### src/rtl/cdb_arbiter_if.sv
// rtl/cdb_arbiter_if.sv - request/result bus bundle between functional units and the CDB arbiter
interface cdb_arbiter_if #(
  parameter int NUM_UF = 4,
  parameter int TAG_W  = 3,
  parameter int DATA_W = 16
);
  logic [NUM_UF-1:0]        req;
  logic [NUM_UF*TAG_W-1:0]  req_tag;
  logic [NUM_UF*DATA_W-1:0] req_data;
  logic                     cdb_stall;
  logic                     flush;
  logic [NUM_UF-1:0]        grant;
  logic                     cdb_valid;
  logic [TAG_W-1:0]         cdb_tag;
  logic [DATA_W-1:0]        cdb_data;
  logic [15:0]              bcast_count;
  logic                     err_tag0;

  modport master (
    output req, req_tag, req_data, cdb_stall, flush,
    input  grant, cdb_valid, cdb_tag, cdb_data, bcast_count, err_tag0
  );

  modport slave (
    input  req, req_tag, req_data, cdb_stall, flush,
    output grant, cdb_valid, cdb_tag, cdb_data, bcast_count, err_tag0
  );
endinterface

### src/rtl/cdb_arbiter.sv
// rtl/cdb_arbiter.sv - round-robin common data bus arbiter with registered broadcast and statistics
module cdb_arbiter #(
  parameter int NUM_UF = 4,
  parameter int TAG_W  = 3,
  parameter int DATA_W = 16
) (
  input logic          Clock,
  input logic          Reset,
  cdb_arbiter_if.slave bus
);
  localparam int PTR_W = $clog2(NUM_UF);
  localparam logic [NUM_UF-1:0] ONE_UF = NUM_UF'(1);

  logic [PTR_W-1:0]  r_rr_ptr;
  logic              r_cdb_valid;
  logic [TAG_W-1:0]  r_cdb_tag;
  logic [DATA_W-1:0] r_cdb_data;
  logic [15:0]       r_bcast_count;
  logic              r_err_tag0;

  logic              w_grant_en;
  logic              w_grant_any;
  logic [NUM_UF-1:0] w_req_hi;
  logic [NUM_UF-1:0] w_pick_hi;
  logic [NUM_UF-1:0] w_pick_all;
  logic [NUM_UF-1:0] w_onehot;
  logic [TAG_W-1:0]  w_win_tag;
  logic [DATA_W-1:0] w_win_data;
  logic [PTR_W-1:0]  w_win_idx;
  logic [PTR_W-1:0]  w_next_ptr;

  // Requests at or above the pointer take precedence; otherwise wrap to the lowest one.
  assign w_req_hi    = bus.req & ({NUM_UF{1'b1}} << r_rr_ptr);
  assign w_pick_hi   = w_req_hi & (~w_req_hi + ONE_UF);
  assign w_pick_all  = bus.req & (~bus.req + ONE_UF);
  assign w_onehot    = (|w_req_hi) ? w_pick_hi : w_pick_all;

  assign w_grant_en  = !Reset && !bus.cdb_stall && !bus.flush;
  assign w_grant_any = w_grant_en && (|bus.req);
  assign bus.grant   = w_grant_en ? w_onehot : '0;

  always_comb begin
    w_win_tag  = '0;
    w_win_data = '0;
    w_win_idx  = '0;
    for (int i = 0; i < NUM_UF; i++) begin
      if (w_onehot[i +: 1] == 1'b1) begin
        w_win_tag  = bus.req_tag[i*TAG_W +: TAG_W];
        w_win_data = bus.req_data[i*DATA_W +: DATA_W];
        w_win_idx  = PTR_W'(i);
      end
    end
  end

  assign w_next_ptr = (w_win_idx == PTR_W'(NUM_UF - 1)) ? '0 : w_win_idx + PTR_W'(1);

  always_ff @(posedge Clock or posedge Reset) begin
    if (Reset) begin
      r_rr_ptr      <= '0;
      r_cdb_valid   <= 1'b0;
      r_cdb_tag     <= '0;
      r_cdb_data    <= '0;
      r_bcast_count <= '0;
      r_err_tag0    <= 1'b0;
    end else if (w_grant_any) begin
      // A tag-0 result is consumed but never broadcast; it only raises the sticky error.
      r_cdb_valid <= (w_win_tag != '0);
      r_cdb_tag   <= w_win_tag;
      r_cdb_data  <= w_win_data;
      r_rr_ptr    <= w_next_ptr;
      if (w_win_tag != '0) begin
        r_bcast_count <= r_bcast_count + 16'd1;
      end else begin
        r_err_tag0 <= 1'b1;
      end
    end else begin
      r_cdb_valid <= 1'b0;
    end
  end

  assign bus.cdb_valid   = r_cdb_valid;
  assign bus.cdb_tag     = r_cdb_tag;
  assign bus.cdb_data    = r_cdb_data;
  assign bus.bcast_count = r_bcast_count;
  assign bus.err_tag0    = r_err_tag0;
endmodule
### src/flat_wrapper.sv
// flat-port wrapper written by rule: the top's interface ports become plain ports
module cdb_arbiter_flat 
#(
  parameter int NUM_UF = 4,
  parameter int TAG_W  = 3,
  parameter int DATA_W = 16
)
  (Clock, Reset, bus_req, bus_req_tag, bus_req_data, bus_cdb_stall, bus_flush, bus_grant, bus_cdb_valid, bus_cdb_tag, bus_cdb_data, bus_bcast_count, bus_err_tag0);
  cdb_arbiter_if #(.NUM_UF(NUM_UF), .TAG_W(TAG_W), .DATA_W(DATA_W)) bus_i ();
  input logic Clock;
  input logic Reset;
  input wire logic [$bits(bus_i.req)-1:0] bus_req;
  input wire logic [$bits(bus_i.req_tag)-1:0] bus_req_tag;
  input wire logic [$bits(bus_i.req_data)-1:0] bus_req_data;
  input wire logic [$bits(bus_i.cdb_stall)-1:0] bus_cdb_stall;
  input wire logic [$bits(bus_i.flush)-1:0] bus_flush;
  output wire logic [$bits(bus_i.grant)-1:0] bus_grant;
  output wire logic [$bits(bus_i.cdb_valid)-1:0] bus_cdb_valid;
  output wire logic [$bits(bus_i.cdb_tag)-1:0] bus_cdb_tag;
  output wire logic [$bits(bus_i.cdb_data)-1:0] bus_cdb_data;
  output wire logic [$bits(bus_i.bcast_count)-1:0] bus_bcast_count;
  output wire logic [$bits(bus_i.err_tag0)-1:0] bus_err_tag0;
  assign bus_i.req = bus_req;
  assign bus_i.req_tag = bus_req_tag;
  assign bus_i.req_data = bus_req_data;
  assign bus_i.cdb_stall = bus_cdb_stall;
  assign bus_i.flush = bus_flush;
  assign bus_grant = bus_i.grant;
  assign bus_cdb_valid = bus_i.cdb_valid;
  assign bus_cdb_tag = bus_i.cdb_tag;
  assign bus_cdb_data = bus_i.cdb_data;
  assign bus_bcast_count = bus_i.bcast_count;
  assign bus_err_tag0 = bus_i.err_tag0;
  cdb_arbiter #(.NUM_UF(NUM_UF), .TAG_W(TAG_W), .DATA_W(DATA_W)) u_core (.Clock(Clock), .Reset(Reset), .bus(bus_i));
endmodule
### config.mk
export PLATFORM = ihp-sg13g2
export DESIGN_NAME = cdb_arbiter_flat
export DESIGN_NICKNAME = d
export VERILOG_FILES = /design/src/rtl/cdb_arbiter_if.sv /design/src/rtl/cdb_arbiter.sv /design/src/flat_wrapper.sv
export SDC_FILE = /design/constraint.sdc
export NUM_CORES = 1
export LEC_CHECK = 0
export ABC_AREA = 1
export BUFFER_PORTS_ARGS = -buffer_cell sg13g2_buf_4
export CAP_MARGIN = 30
export CORE_ASPECT_RATIO = 1.1
export CORE_MARGIN = 24
export CORE_UTILIZATION = 44
export CTS_BUF_LIST = sg13g2_buf_8
export CTS_CLUSTER_SIZE = 5
export DETAILED_ROUTE_END_ITERATION = 7
export PLACE_DENSITY = 0.79
export SLEW_MARGIN = 10
export SYNTH_ARGS = -nofsm -noshare
export SYNTH_HDL_FRONTEND = slang
export SYNTH_SLANG_ARGS = --single-unit
### constraint.sdc
create_clock -name Clock -period 1.3 [get_ports Clock]
set_input_delay 0.26 -clock Clock [delete_from_list [all_inputs] [get_ports Clock]]
set_output_delay 0.26 -clock Clock [all_outputs]
set_load 0.01 [all_outputs]
==> out/metrics.yaml, run 1 <==
worstPathArrival_ns: 1.48
first_global_vias: 2641
seq_area_mm2: 0.001918
yosysSeqAreaShare_pct: 46.48
grt_start_max_net_pins: 9
cts_tree: "built"
setup_violations: 26
synth_commonest_cells: "nand2_1, dfrbpq_1, a22oi_1, a21oi_1, inv_1"
synthesis.instances: 271
vias: 2809
port_buffers: 124
drc: 0
clockBufferDepth: 2
end_kind: "flip-flop"
io_pins: 125
finalHoldViolations: 0
fin_skew_ns: 0.004892
synth_area_mm2: 0.004111
n_antenna_cell: 0
avgSynthCellArea_um2: 15.17
ant_nets: 0
rrSetupSlack_ns: -0.12
final_max_slew_viol_count: 0
fp.dieArea_mm2: 0.02094
timing.critical_path.cells: "inv_2 -> nand2_2 -> nor2b_2 -> nand4_1 -> nand2_2 -> nand2_1 -> nand2_1 -> nor2b_2 -> nand2_2 -> nor2b_2 -> nor2b_2 -> buf_8 -> nand2_2 -> nand2_1"
yosys_warnings: 1
pwr_density_cell_mw_per_mm2: 638.1
max-cap-violations: 0
core_area_mm2: 0.009057
yosysMostFrequentCell: "nand2_1"
overflow: 0
tightest_slew_ns: 0.2287
rows: 26
nFillCells: 345
clk_pin_slew_ns: 0.03
grt_setup_unrepaired: "true"
r2r-end: "u_core.bus.bcast_count[3]$_DFFE_PP0P_"
nWellTaps: 0
post-place-ws_ns: -0.1259
syn-num-nets: 355
htree_levels: 3
die_y_um: 149.4
area_growth_pct: 74.05
crit_buf_inv: 2
fin_crit_sh_pct: 109.6
final_layout_size_suffix_gt1_share_pct: 45.01
hold_end: "u_core.bus.err_tag0$_DFFE_PP0P_"
holdPathStages: 1
fin_area_mm2: 0.007156
violations: "setup timing"
layout_min_cycle_time_ns: 1.425
min_path_type: "flip-flop to flip-flop"
path_max_fanout: 4
start_util_pct: 45.39
place_area_mm2: 0.006345
synth_seq_cells: 39
status: "finished with violations"
dp_hpwl_um: 10930
fmax_mhz: 701.8
cp-start-kind: "flip-flop"
grt_pass1_wl_um: 19720
dr.pass1.iters: 4
drv_fanout: 0
cpLargestDelayFamily: "simple AND/OR/NAND/NOR gates"
utilization_pct: 79.01
cts_root_buffer: "buf_8"
die_w_um: 140.2
cts_sinks: 39
grt.total_usage_pct: 8.851
cts_buffers: 9
synthDistinctLibCells: 24
crit_type: "flip-flop to flip-flop"
reg2reg_from: "u_core.r_rr_ptr[1]$_DFFE_PP0P_"
critPathRequiredTime_ns: 1.35
layout_setup_ws_ns: -0.1248
routabilityCongestion: 0.5792
fin_nets: 570
ys_dominant_reg_cell: "dfrbpq_1"
postCtsHoldBufs: 0
irDropWorstVdd_mv: 4.441
min-delay-start: "u_core.bus.err_tag0$_DFFE_PP0P_"
p_leak_uw: 0.1995
max_stage_delay_ns: 0.20
clk_latency_ns: 0.17
multi_input_area_mm2: 0.002107
slew_headroom_pct: 90.88
crit_path_top_delay_cell: "dfrbpq_2"
wl_um: 14080
synthTopCellsByArea: "dfrbpq_1, nand2_1, a22oi_1, a21o_1, a21oi_1"
synth_area_leader_cell: "dfrbpq_1"
vias_per_cell: 5.721
dr.first_iter.drc_count: 189
ff2ff_path_depth: 14
antenna_found_initial: 0
wl_per_cell_um: 28.67
synth_top_area_share_pct: 46.48
[repair_timing]
item | in CTS | in global routing
pin swaps | 4 | 19
endpoints found under the hold margin | 0 | 0
setup buffers | 20 | 12
setup endpoints to repair | 22 | 40
gates resized for setup | 17 | 44
[cells in the final DEF, fill, tap and decap left out, types with 11 or more instances in the layout]
master	instances
a21o_1	17
a21oi_1	14
a22oi_1	32
buf_1	66
buf_4	125
buf_8	24
dfrbpq_1	35
inv_1	24
nand2_1	34
nand2_2	35
nor2_1	11
[layout make-up]
type	instances	area share (%)
Clock buffer	9	2.967
Timing Repair Buffer	214	38.51
Inverter	21	1.749
Sequential cell	39	26.80
Clock inverter	7	0.5325
Multi-Input combinational cell	201	29.44
[sequential cells by signal, indices dropped and copies added, names as in the netlist]
signal / cells
u_core.bus.bcast_count: 16
u_core.bus.err_tag0: 1
u_core.bus.cdb_valid: 1
u_core.bus.cdb_data: 16
u_core.bus.cdb_tag: 3
u_core.r_rr_ptr: 2
[where the power goes]
part           switching [µW]  internal (µW)
sequential                119           2010
clock                     333            524
combinational             681            903
total                    1130           3430
[per-stage QoR]
step	power (µW)	setup TNS, ns	instances	hold WS [ns]
final	4567	-1.987	491	0.3047
after floorplan	2657	-0.005976	271	0.2911
after CTS	4388	-0.6366	483	0.3023
after global routing	4799	-4.720	491	0.3225
after detailed placement	3412	-2.842	447	0.2934
after global placement	3387	-1.496	447	0.2874
[routing by layer]
metal   routed length, µm  vias up  GRT usage (%)
Metal4               1023        0         0.2031
Metal3               5157      127          11.34
Metal2               7894     1293          25.80
Metal1                  -     1389              -
Metal5                  0        -              0
[kinds of logic (layout without fill, tap and decap cells)]
kind of cell | after synthesis | count (layout) | share of synthesized area (%)
xor+xnor | 15 | 15 | 5.297
flops | 39 | 39 | 46.48
compound gates | 74 | 74 | 19.22
simple gates | 112 | 112 | 23.71
buf+inv | 31 | 251 | 5.297
[worst max-delay path by stage]
stage / slack (ns) / from / cells after the start / end
finish: -0.12 / u_core.r_rr_ptr[1]$_DFFE_PP0P_ / 14 / u_core.bus.bcast_count[3]$_DFFE_PP0P_
global route: -0.23 / u_core.r_rr_ptr[1]$_DFFE_PP0P_ / 13 / u_core.bus.bcast_count[7]$_DFFE_PP0P_
floorplan: -0.006 / u_core.bus.bcast_count[2]$_DFFE_PP0P_ / 9 / u_core.bus.bcast_count[15]$_DFFE_PP0P_
detailed placement: -0.13 / bus_req[0] / 14 / u_core.bus.bcast_count[3]$_DFFE_PP0P_
CTS: -0.05 / u_core.r_rr_ptr[1]$_DFFE_PP0P_ / 14 / u_core.bus.bcast_count[8]$_DFFE_PP0P_
global placement: -0.09 / bus_req[1] / 10 / u_core.bus.cdb_data[13]$_DFFE_PP0P_
Power figures use the tool's default switching activity.
==> run 2: changes to the inputs <==
--- a/config.mk
+++ b/config.mk
@@ -5,12 +5,11 @@
 export SDC_FILE = /design/constraint.sdc
 export NUM_CORES = 1
 export LEC_CHECK = 0
-export ABC_AREA = 1
 export BUFFER_PORTS_ARGS = -buffer_cell sg13g2_buf_4
 export CAP_MARGIN = 30
 export CORE_ASPECT_RATIO = 1.1
 export CORE_MARGIN = 24
-export CORE_UTILIZATION = 44
+export CORE_UTILIZATION = 43
 export CTS_BUF_LIST = sg13g2_buf_8
 export CTS_CLUSTER_SIZE = 5
 export DETAILED_ROUTE_END_ITERATION = 7
==> constraint.sdc (replaced) <==
create_clock -name Clock -period 1.2 [get_ports Clock]
set_input_delay 0.24 -clock Clock [delete_from_list [all_inputs] [get_ports Clock]]
set_output_delay 0.24 -clock Clock [all_outputs]
set_load 0.01 [all_outputs]
==> run 2 against run 1 <==
Net effect:
- the run still ends with setup timing unresolved
- power rose by 0.94%
- utilization fell by 2.1 points
- sequential share of layout area rose by 2.2 points
- sequential cell count did not move
- register-to-register slack got worse by 0.14 ns
- cell count fell by 13%
- clock power rose by 3.3%
- critical path type unchanged
- largest cell class unchanged
==> out/metrics.yaml, run 2 <==
status: "finished with violations"
violations: "setup timing"
grt.total_usage_pct: 8.017  # -0.83 points
cts_sinks: 39  # unchanged
drv_fanout: 0  # unchanged
ys_dominant_reg_cell: "dfrbpq_1"
final_layout_size_suffix_gt1_share_pct: 39.34  # -5.7 points
rows: 25  # -3.8%
grt_setup_unrepaired: "true"
wl_per_cell_um: 29.37  # +2.4%
vias: 2399  # -15%
routabilityCongestion: 0.5994  # +3.5%
synthesis.instances: 234  # -14%
synth_area_mm2: 0.003906  # -5.0%
tightest_slew_ns: 0.2477  # +0.01897 ns
final_max_slew_viol_count: 0  # unchanged
crit_type: "flip-flop to flip-flop"
syn-num-nets: 318  # -10%
drc: 0  # unchanged
port_buffers: 124  # unchanged
synth_area_leader_cell: "dfrbpq_1"
overflow: 0  # unchanged
synthDistinctLibCells: 26  # +8.3%
clk_latency_ns: 0.17  # about the same
post-place-ws_ns: -0.3067  # -0.1808 ns
min_path_type: "flip-flop to flip-flop"
place_area_mm2: 0.006084  # -4.1%
dr.first_iter.drc_count: 236  # +25%
p_total_uw: 4609  # +0.94%
htree_levels: 3  # unchanged
pwr_density_cell_mw_per_mm2: 699.1  # +9.5%
path_max_fanout: 8  # +4
vias_per_cell: 5.618  # -1.8%
io_pins: 125  # unchanged
yosysSeqAreaShare_pct: 48.92  # +2.4 points
cts_root_buffer: "buf_8"
p_leak_uw: 0.1902  # -4.7%
dr.pass1.iters: 4  # unchanged
yosys_warnings: 1  # unchanged
worstPathArrival_ns: 1.51  # +0.03 ns
synth_commonest_cells: "dfrbpq_1, inv_1, a221oi_1, a21oi_1, nor2_1"
nWellTaps: 0  # unchanged
cts_tree: "built"
layout_setup_ws_ns: -0.2692  # -0.1444 ns
fmax_mhz: 680.6  # -3.0%
irDropWorstVdd_mv: 6.227  # +40%
max-cap-violations: 0  # unchanged
setup_violations: 39  # +50%
clk_pin_slew_ns: 0.03  # about the same
ant_nets: 0  # unchanged
n_antenna_cell: 0  # unchanged
postCtsHoldBufs: 0  # unchanged
layout_commonest_cell: "buf_4"
rrSetupSlack_ns: -0.27  # -0.14 ns
fin_nets: 512  # -10%
layout_min_cycle_time_ns: 1.469  # +0.04440 ns
die_w_um: 138.9  # -0.92%
synth_top_area_share_pct: 48.92  # +2.4 points
mostFrequentLayoutCells: "buf_4, buf_1, dfrbpq_1"
antenna_found_initial: 0  # unchanged
fin_skew_ns: 0.003704  # -0.001187 ns
dp_hpwl_um: 10230  # -6.4%
finalHoldViolations: 0  # unchanged
wl_um: 12540  # -11%
avgSynthCellArea_um2: 16.69  # +10%
first_global_vias: 2447  # -7.3%
grt_start_max_net_pins: 9  # unchanged
seq_area_mm2: 0.001914  # -0.19%
end_kind: "flip-flop"
core_area_mm2: 0.008573  # -5.3%
critPathRequiredTime_ns: 1.24  # -0.11 ns
nFillCells: 369  # +7.0%
yosysMostFrequentCell: "dfrbpq_1"
synthTopCellsByArea: "dfrbpq_1, a221oi_1, a21oi_1, xnor2_1, a22oi_1"
fin_area_mm2: 0.006594  # -7.9%
multi_input_area_mm2: 0.001711  # -19%
synth_seq_cells: 39  # unchanged
grt_pass1_wl_um: 17730  # -10%
start_util_pct: 45.57  # +0.17 points
cp-start-kind: "flip-flop"
die_y_um: 148.0  # -0.95%
fp.dieArea_mm2: 0.02055  # -1.9%
cts_buffers: 9  # unchanged
fin_crit_sh_pct: 122.4  # +13 points
slew_headroom_pct: 90.12  # -0.76 points
area_growth_pct: 68.79
clockBufferDepth: 2  # unchanged
-- run 2: changes by cell type after synthesis, moves of 6 or more --
cell / change
and2_1: +10
a22oi_1: -16
and3_1: +6
nand2_1: -45
nand4_1: +6
nand2_2: -16
inv_1: +6
a221oi_1: +23
nor2b_2: -6
a21o_1: -11
-- run 2: report_power, final --
part	switching (µW)	internal (µW)
Clock	333	552
Combinational	649	873
Sequential	104	2100
Total	1090	3520
-- run 2: metrics by stage --
step | util, % | TNS, ns | hold slack (ns) | cells
global placement | 70.96 | -8.273 | 0.2753 | 405
detailed placement | 70.96 | -9.289 | 0.2817 | 405
CTS | 74.39 | -3.987 | 0.2893 | 419
floorplan | - | -2.662 | 0.2838 | 234
global route | 76.91 | -9.076 | 0.3061 | 427
finish | 76.91 | -5.443 | 0.2858 | 427
-- run 2: cell type report --
class	instances	area share, %
multi-input combinational	155	25.95
inverter	24	1.981
sequential	39	29.03
clock inverter	1	0.08255
timing repair buffer	199	39.74
clock buffer	9	3.220
-- run 2: final timing paths --
kind | end | startpoint | cells after the start
min in group asynchronous | u_core.r_rr_ptr[0]$_DFFE_PP0P_ | Reset | 4
min | u_core.bus.bcast_count[15]$_DFFE_PP0P_ | u_core.bus.bcast_count[15]$_DFFE_PP0P_ | 1
max reg2reg | u_core.bus.bcast_count[9]$_DFFE_PP0P_ | u_core.r_rr_ptr[1]$_DFFE_PP0P_ | 9
min reg2reg | u_core.bus.bcast_count[15]$_DFFE_PP0P_ | u_core.bus.bcast_count[15]$_DFFE_PP0P_ | 1
max in group asynchronous | u_core.bus.bcast_count[8]$_DFFE_PP0P_ | Reset | 4
max | u_core.bus.bcast_count[9]$_DFFE_PP0P_ | u_core.r_rr_ptr[1]$_DFFE_PP0P_ | 9
-- run 2: worst max-delay path: stages, from the launching register on --
cell      delay, ns
dfrbpq_2       0.21
buf_8          0.08
o21ai_1        0.14
a21oi_2        0.13
a221oi_1       0.22
nand4_1        0.18
buf_4          0.15
buf_16         0.09
nand3_1        0.05
xnor2_1        0.09
-- run 2: kinds of logic (layout without fill, tap and decap cells) --
group | after synthesis | in the layout | share of synthesized area (%)
AO/OA/AOI/OAI | 72 | 72 | 21.21
AND/OR/NAND/NOR | 67 | 67 | 15.93
buffers and inverters | 40 | 233 | 7.990
flip-flops | 39 | 39 | 48.92
XOR/XNOR | 16 | 16 | 5.946
-- run 2: what timing repair did --
action / CTS / global route
setup endpoints to repair: 38 / 42
setup buffers: 4 / 10
resized for setup: 12 / 19
pin swaps: 5 / 24
-- run 2: layer usage --
metal   track usage (%)  routed length [µm]
Metal5                0                   0
Metal4                0                 333
Metal3            13.89                5940
Metal2            18.70                6266
==> run 3: changes to the inputs <==
--- a/config.mk
+++ b/config.mk
@@ -13,7 +13,7 @@
 export CTS_BUF_LIST = sg13g2_buf_8
 export CTS_CLUSTER_SIZE = 5
 export DETAILED_ROUTE_END_ITERATION = 7
-export PLACE_DENSITY = 0.79
+export PLACE_DENSITY = 0.87
 export SLEW_MARGIN = 10
 export SYNTH_ARGS = -nofsm -noshare
 export SYNTH_HDL_FRONTEND = slang
==> run 3 against run 2 <==
Net effect:
- non-clock buffer count up 5
- global-route usage up 0.52 points
- first-iteration DRC count down 11%
- power grew 2.9%
- the run still ends with setup timing unresolved
- sequential cell count unchanged
- sequential power barely moved
- hold slack got worse by 0.0023 ns
- final area increased by 2.6%
- routed wire length grew 3.9%
- combinational power rose by 8%
- critical path type unchanged
==> out/metrics.yaml, run 3 (synthesis gave the netlist of run 2 again) <==
status: "finished with violations"
violations: "setup timing"
layout_min_cycle_time_ns: 1.461  # -0.008622 ns
dr.first_iter.drc_count: 209  # -11%
p_total_uw: 4743  # +2.9%
first_global_vias: 2563  # +4.7%
irDropWorstVdd_mv: 11.67  # +87%
die_y_um: 148.0  # unchanged
metal4_usage_pct: 0  # unchanged
tns_ns: -5.872  # -0.4291 ns
layout_commonest_cell: "buf_4"
nFillCells: 329  # -11%
clockBufferDepth: 2  # unchanged
fp.dieArea_mm2: 0.02055  # unchanged
path_max_fanout: 8  # unchanged
cts_root_buffer: "buf_8"
fmax_mhz: 684.6  # +0.59%
antenna_found_initial: 0  # unchanged
fin_crit_sh_pct: 121.7  # -0.72 points
routabilityCongestion: 0.5832  # -2.7%
grt_setup_unrepaired: "true"
wl_um: 13030  # +3.9%
final_max_slew_viol_count: 0  # unchanged
worstPathArrival_ns: 1.50  # about the same
place_inst: 403  # -0.49%
stdcell_count: 432  # +1.2%
hold_slack_ns: 0.2834  # -0.002347 ns
vias: 2504  # +4.4%
postCtsHoldBufs: 0  # unchanged
port_buffers: 124  # unchanged
crit_type: "flip-flop to flip-flop"
finalHoldViolations: 0  # unchanged
timing.critical_path.cells: "buf_1 -> nand2_2 -> a21o_1 -> a21oi_2 -> a221oi_1 -> nand4_1 -> buf_8 -> buf_8 -> nand3b_1 -> xnor2_1"
p_leak_uw: 0.1904  # +0.11%
multi_input_area_mm2: 0.001707  # -0.21%
fin_nets: 517  # +0.98%
drc: 0  # unchanged
fin_area_mm2: 0.006768  # +2.6%
start_util_pct: 45.57  # unchanged
max-cap-violations: 0  # unchanged
mostFrequentLayoutCells: "buf_4, buf_1, dfrbpq_1"
htree_levels: 3  # unchanged
cts_buffers: 9  # unchanged
dr.pass1.iters: 4  # unchanged
drv_fanout: 0  # unchanged
fin_skew_ns: 0.003516  # -0.0001882 ns
use_metal3_pct: 13.33  # -0.56 points
dp_hpwl_um: 10510  # +2.7%
tightest_slew_ns: 0.2414  # -0.006313 ns
area_growth_pct: 73.25
io_pins: 125  # unchanged
n_antenna_cell: 0  # unchanged
cts_tree: "built"
use_metal2_pct: 21.84  # +3.1 points
pwr_density_cell_mw_per_mm2: 700.8  # +0.25%
setup_violations: 38  # -2.6%
cpLargestDelayFamily: "compound AO/OA/AOI/OAI gates"
cpMostUsedCell: "buf_8"
grt.busiest_layer: "Metal2"
place_area_mm2: 0.006053  # -0.51%
nWellTaps: 0  # unchanged
critPathRequiredTime_ns: 1.24  # about the same
vias_per_cell: 5.796  # +3.2%
slew_headroom_pct: 90.37  # +0.25 points
min_path_type: "flip-flop to flip-flop"
final_layout_size_suffix_gt1_share_pct: 41.20  # +1.9 points
end_kind: "flip-flop"
cp-start-kind: "flip-flop"
core_area_mm2: 0.008573  # unchanged
overflow: 0  # unchanged
clk_latency_ns: 0.17  # about the same
die_w_um: 138.9  # unchanged
grt.total_usage_pct: 8.534  # +0.52 points
layout_setup_ws_ns: -0.2606  # +0.008622 ns
grt_pass1_wl_um: 18770  # +5.8%
ant_nets: 0  # unchanged
clk_pin_slew_ns: 0.03  # about the same
cts_sinks: 39  # unchanged
crit_buf_inv: 3  # unchanged
rows: 25  # unchanged
wl_per_cell_um: 30.15  # +2.7%
grt_start_max_net_pins: 9  # unchanged
seq_area_mm2: 0.001912  # about the same
crit_path_top_delay_cell: "a221oi_1"
max_stage_delay_ns: 0.22  # about the same
run 3: changes by cell type in the layout (fill, tap and decap cells not counted):
cell | previous run | this run
nand2_1 | 7 | 6
inv_1 | 25 | 24
buf_8 | 17 | 28
a21oi_2 | 4 | 2
nand2_2 | 1 | 2
inv_2 | 0 | 1
dfrbpq_1 | 37 | 38
nor2b_2 | 0 | 1
buf_1 | 50 | 45
dfrbpq_2 | 2 | 1
buf_16 | 3 | 2
a21oi_1 | 18 | 20
nor2b_1 | 2 | 1
run 3: path summary, 6_finish.rpt:
path                                                              from                                     end  slack, ns  cells after the start
min in group asynchronous                                        Reset      u_core.bus.cdb_data[2]$_DFFE_PP0P_       0.62                      4
max in group asynchronous                                        Reset     u_core.bus.cdb_data[13]$_DFFE_PP0P_       0.45                      4
worst max register to register          u_core.r_rr_ptr[1]$_DFFE_PP0P_  u_core.bus.bcast_count[13]$_DFFE_PP0P_      -0.26                     10
worst min-delay path            u_core.bus.bcast_count[15]$_DFFE_PP0P_  u_core.bus.bcast_count[15]$_DFFE_PP0P_       0.28                      1
worst max-delay path                    u_core.r_rr_ptr[1]$_DFFE_PP0P_  u_core.bus.bcast_count[13]$_DFFE_PP0P_      -0.26                     10
worst min register to register  u_core.bus.bcast_count[15]$_DFFE_PP0P_  u_core.bus.bcast_count[15]$_DFFE_PP0P_       0.28                      1
run 3: per-stage QoR:
step / utilization, % / setup slack, ns
final: 78.94 / -0.2606
after global routing: 78.94 / -0.3336
after CTS: 75.94 / -0.2090
after detailed placement: 70.60 / -0.3472
after global placement: 70.60 / -0.3020
after floorplan: - / -0.1651
run 3: area by class of cell:
class                      count  area share (%)
timing repair buffer         204           41.34
sequential                    39           28.26
multi-input combinational    155           25.23
clock buffer                   9           3.137
inverter                      24           1.957
clock inverter                 1         0.08043
run 3: power by group:
part	internal, µW	total, µW	switching, µW
Sequential	2100	2210	112
Combinational	966	1640	670
Clock	552	898	346
Total	3620	4740	1130
run 3: routing by layer:
layer	part of all wire, %	up-vias	routed length, µm
Metal5	0.084	-	11
Metal4	3.3	2	429
Metal3	44	101	5706
Metal2	53	1127	6878
Metal1	-	1274	-
run 3: worst reg2reg max path, stage by stage, from the launching register on:
cell,delay [ns]
dfrbpq_2,0.21
buf_1,0.09
nand2_2,0.04
a21o_1,0.10
a21oi_2,0.09
a221oi_1,0.22
nand4_1,0.20
buf_8,0.14
buf_8,0.08
nand3b_1,0.05
xnor2_1,0.10
run 3: what timing repair did:
item | in CTS | in global routing
setup buffers | 10 | 13
endpoints found under the setup margin | 41 | 42
resized for setup | 30 | 29
pin swaps | 34 | 21
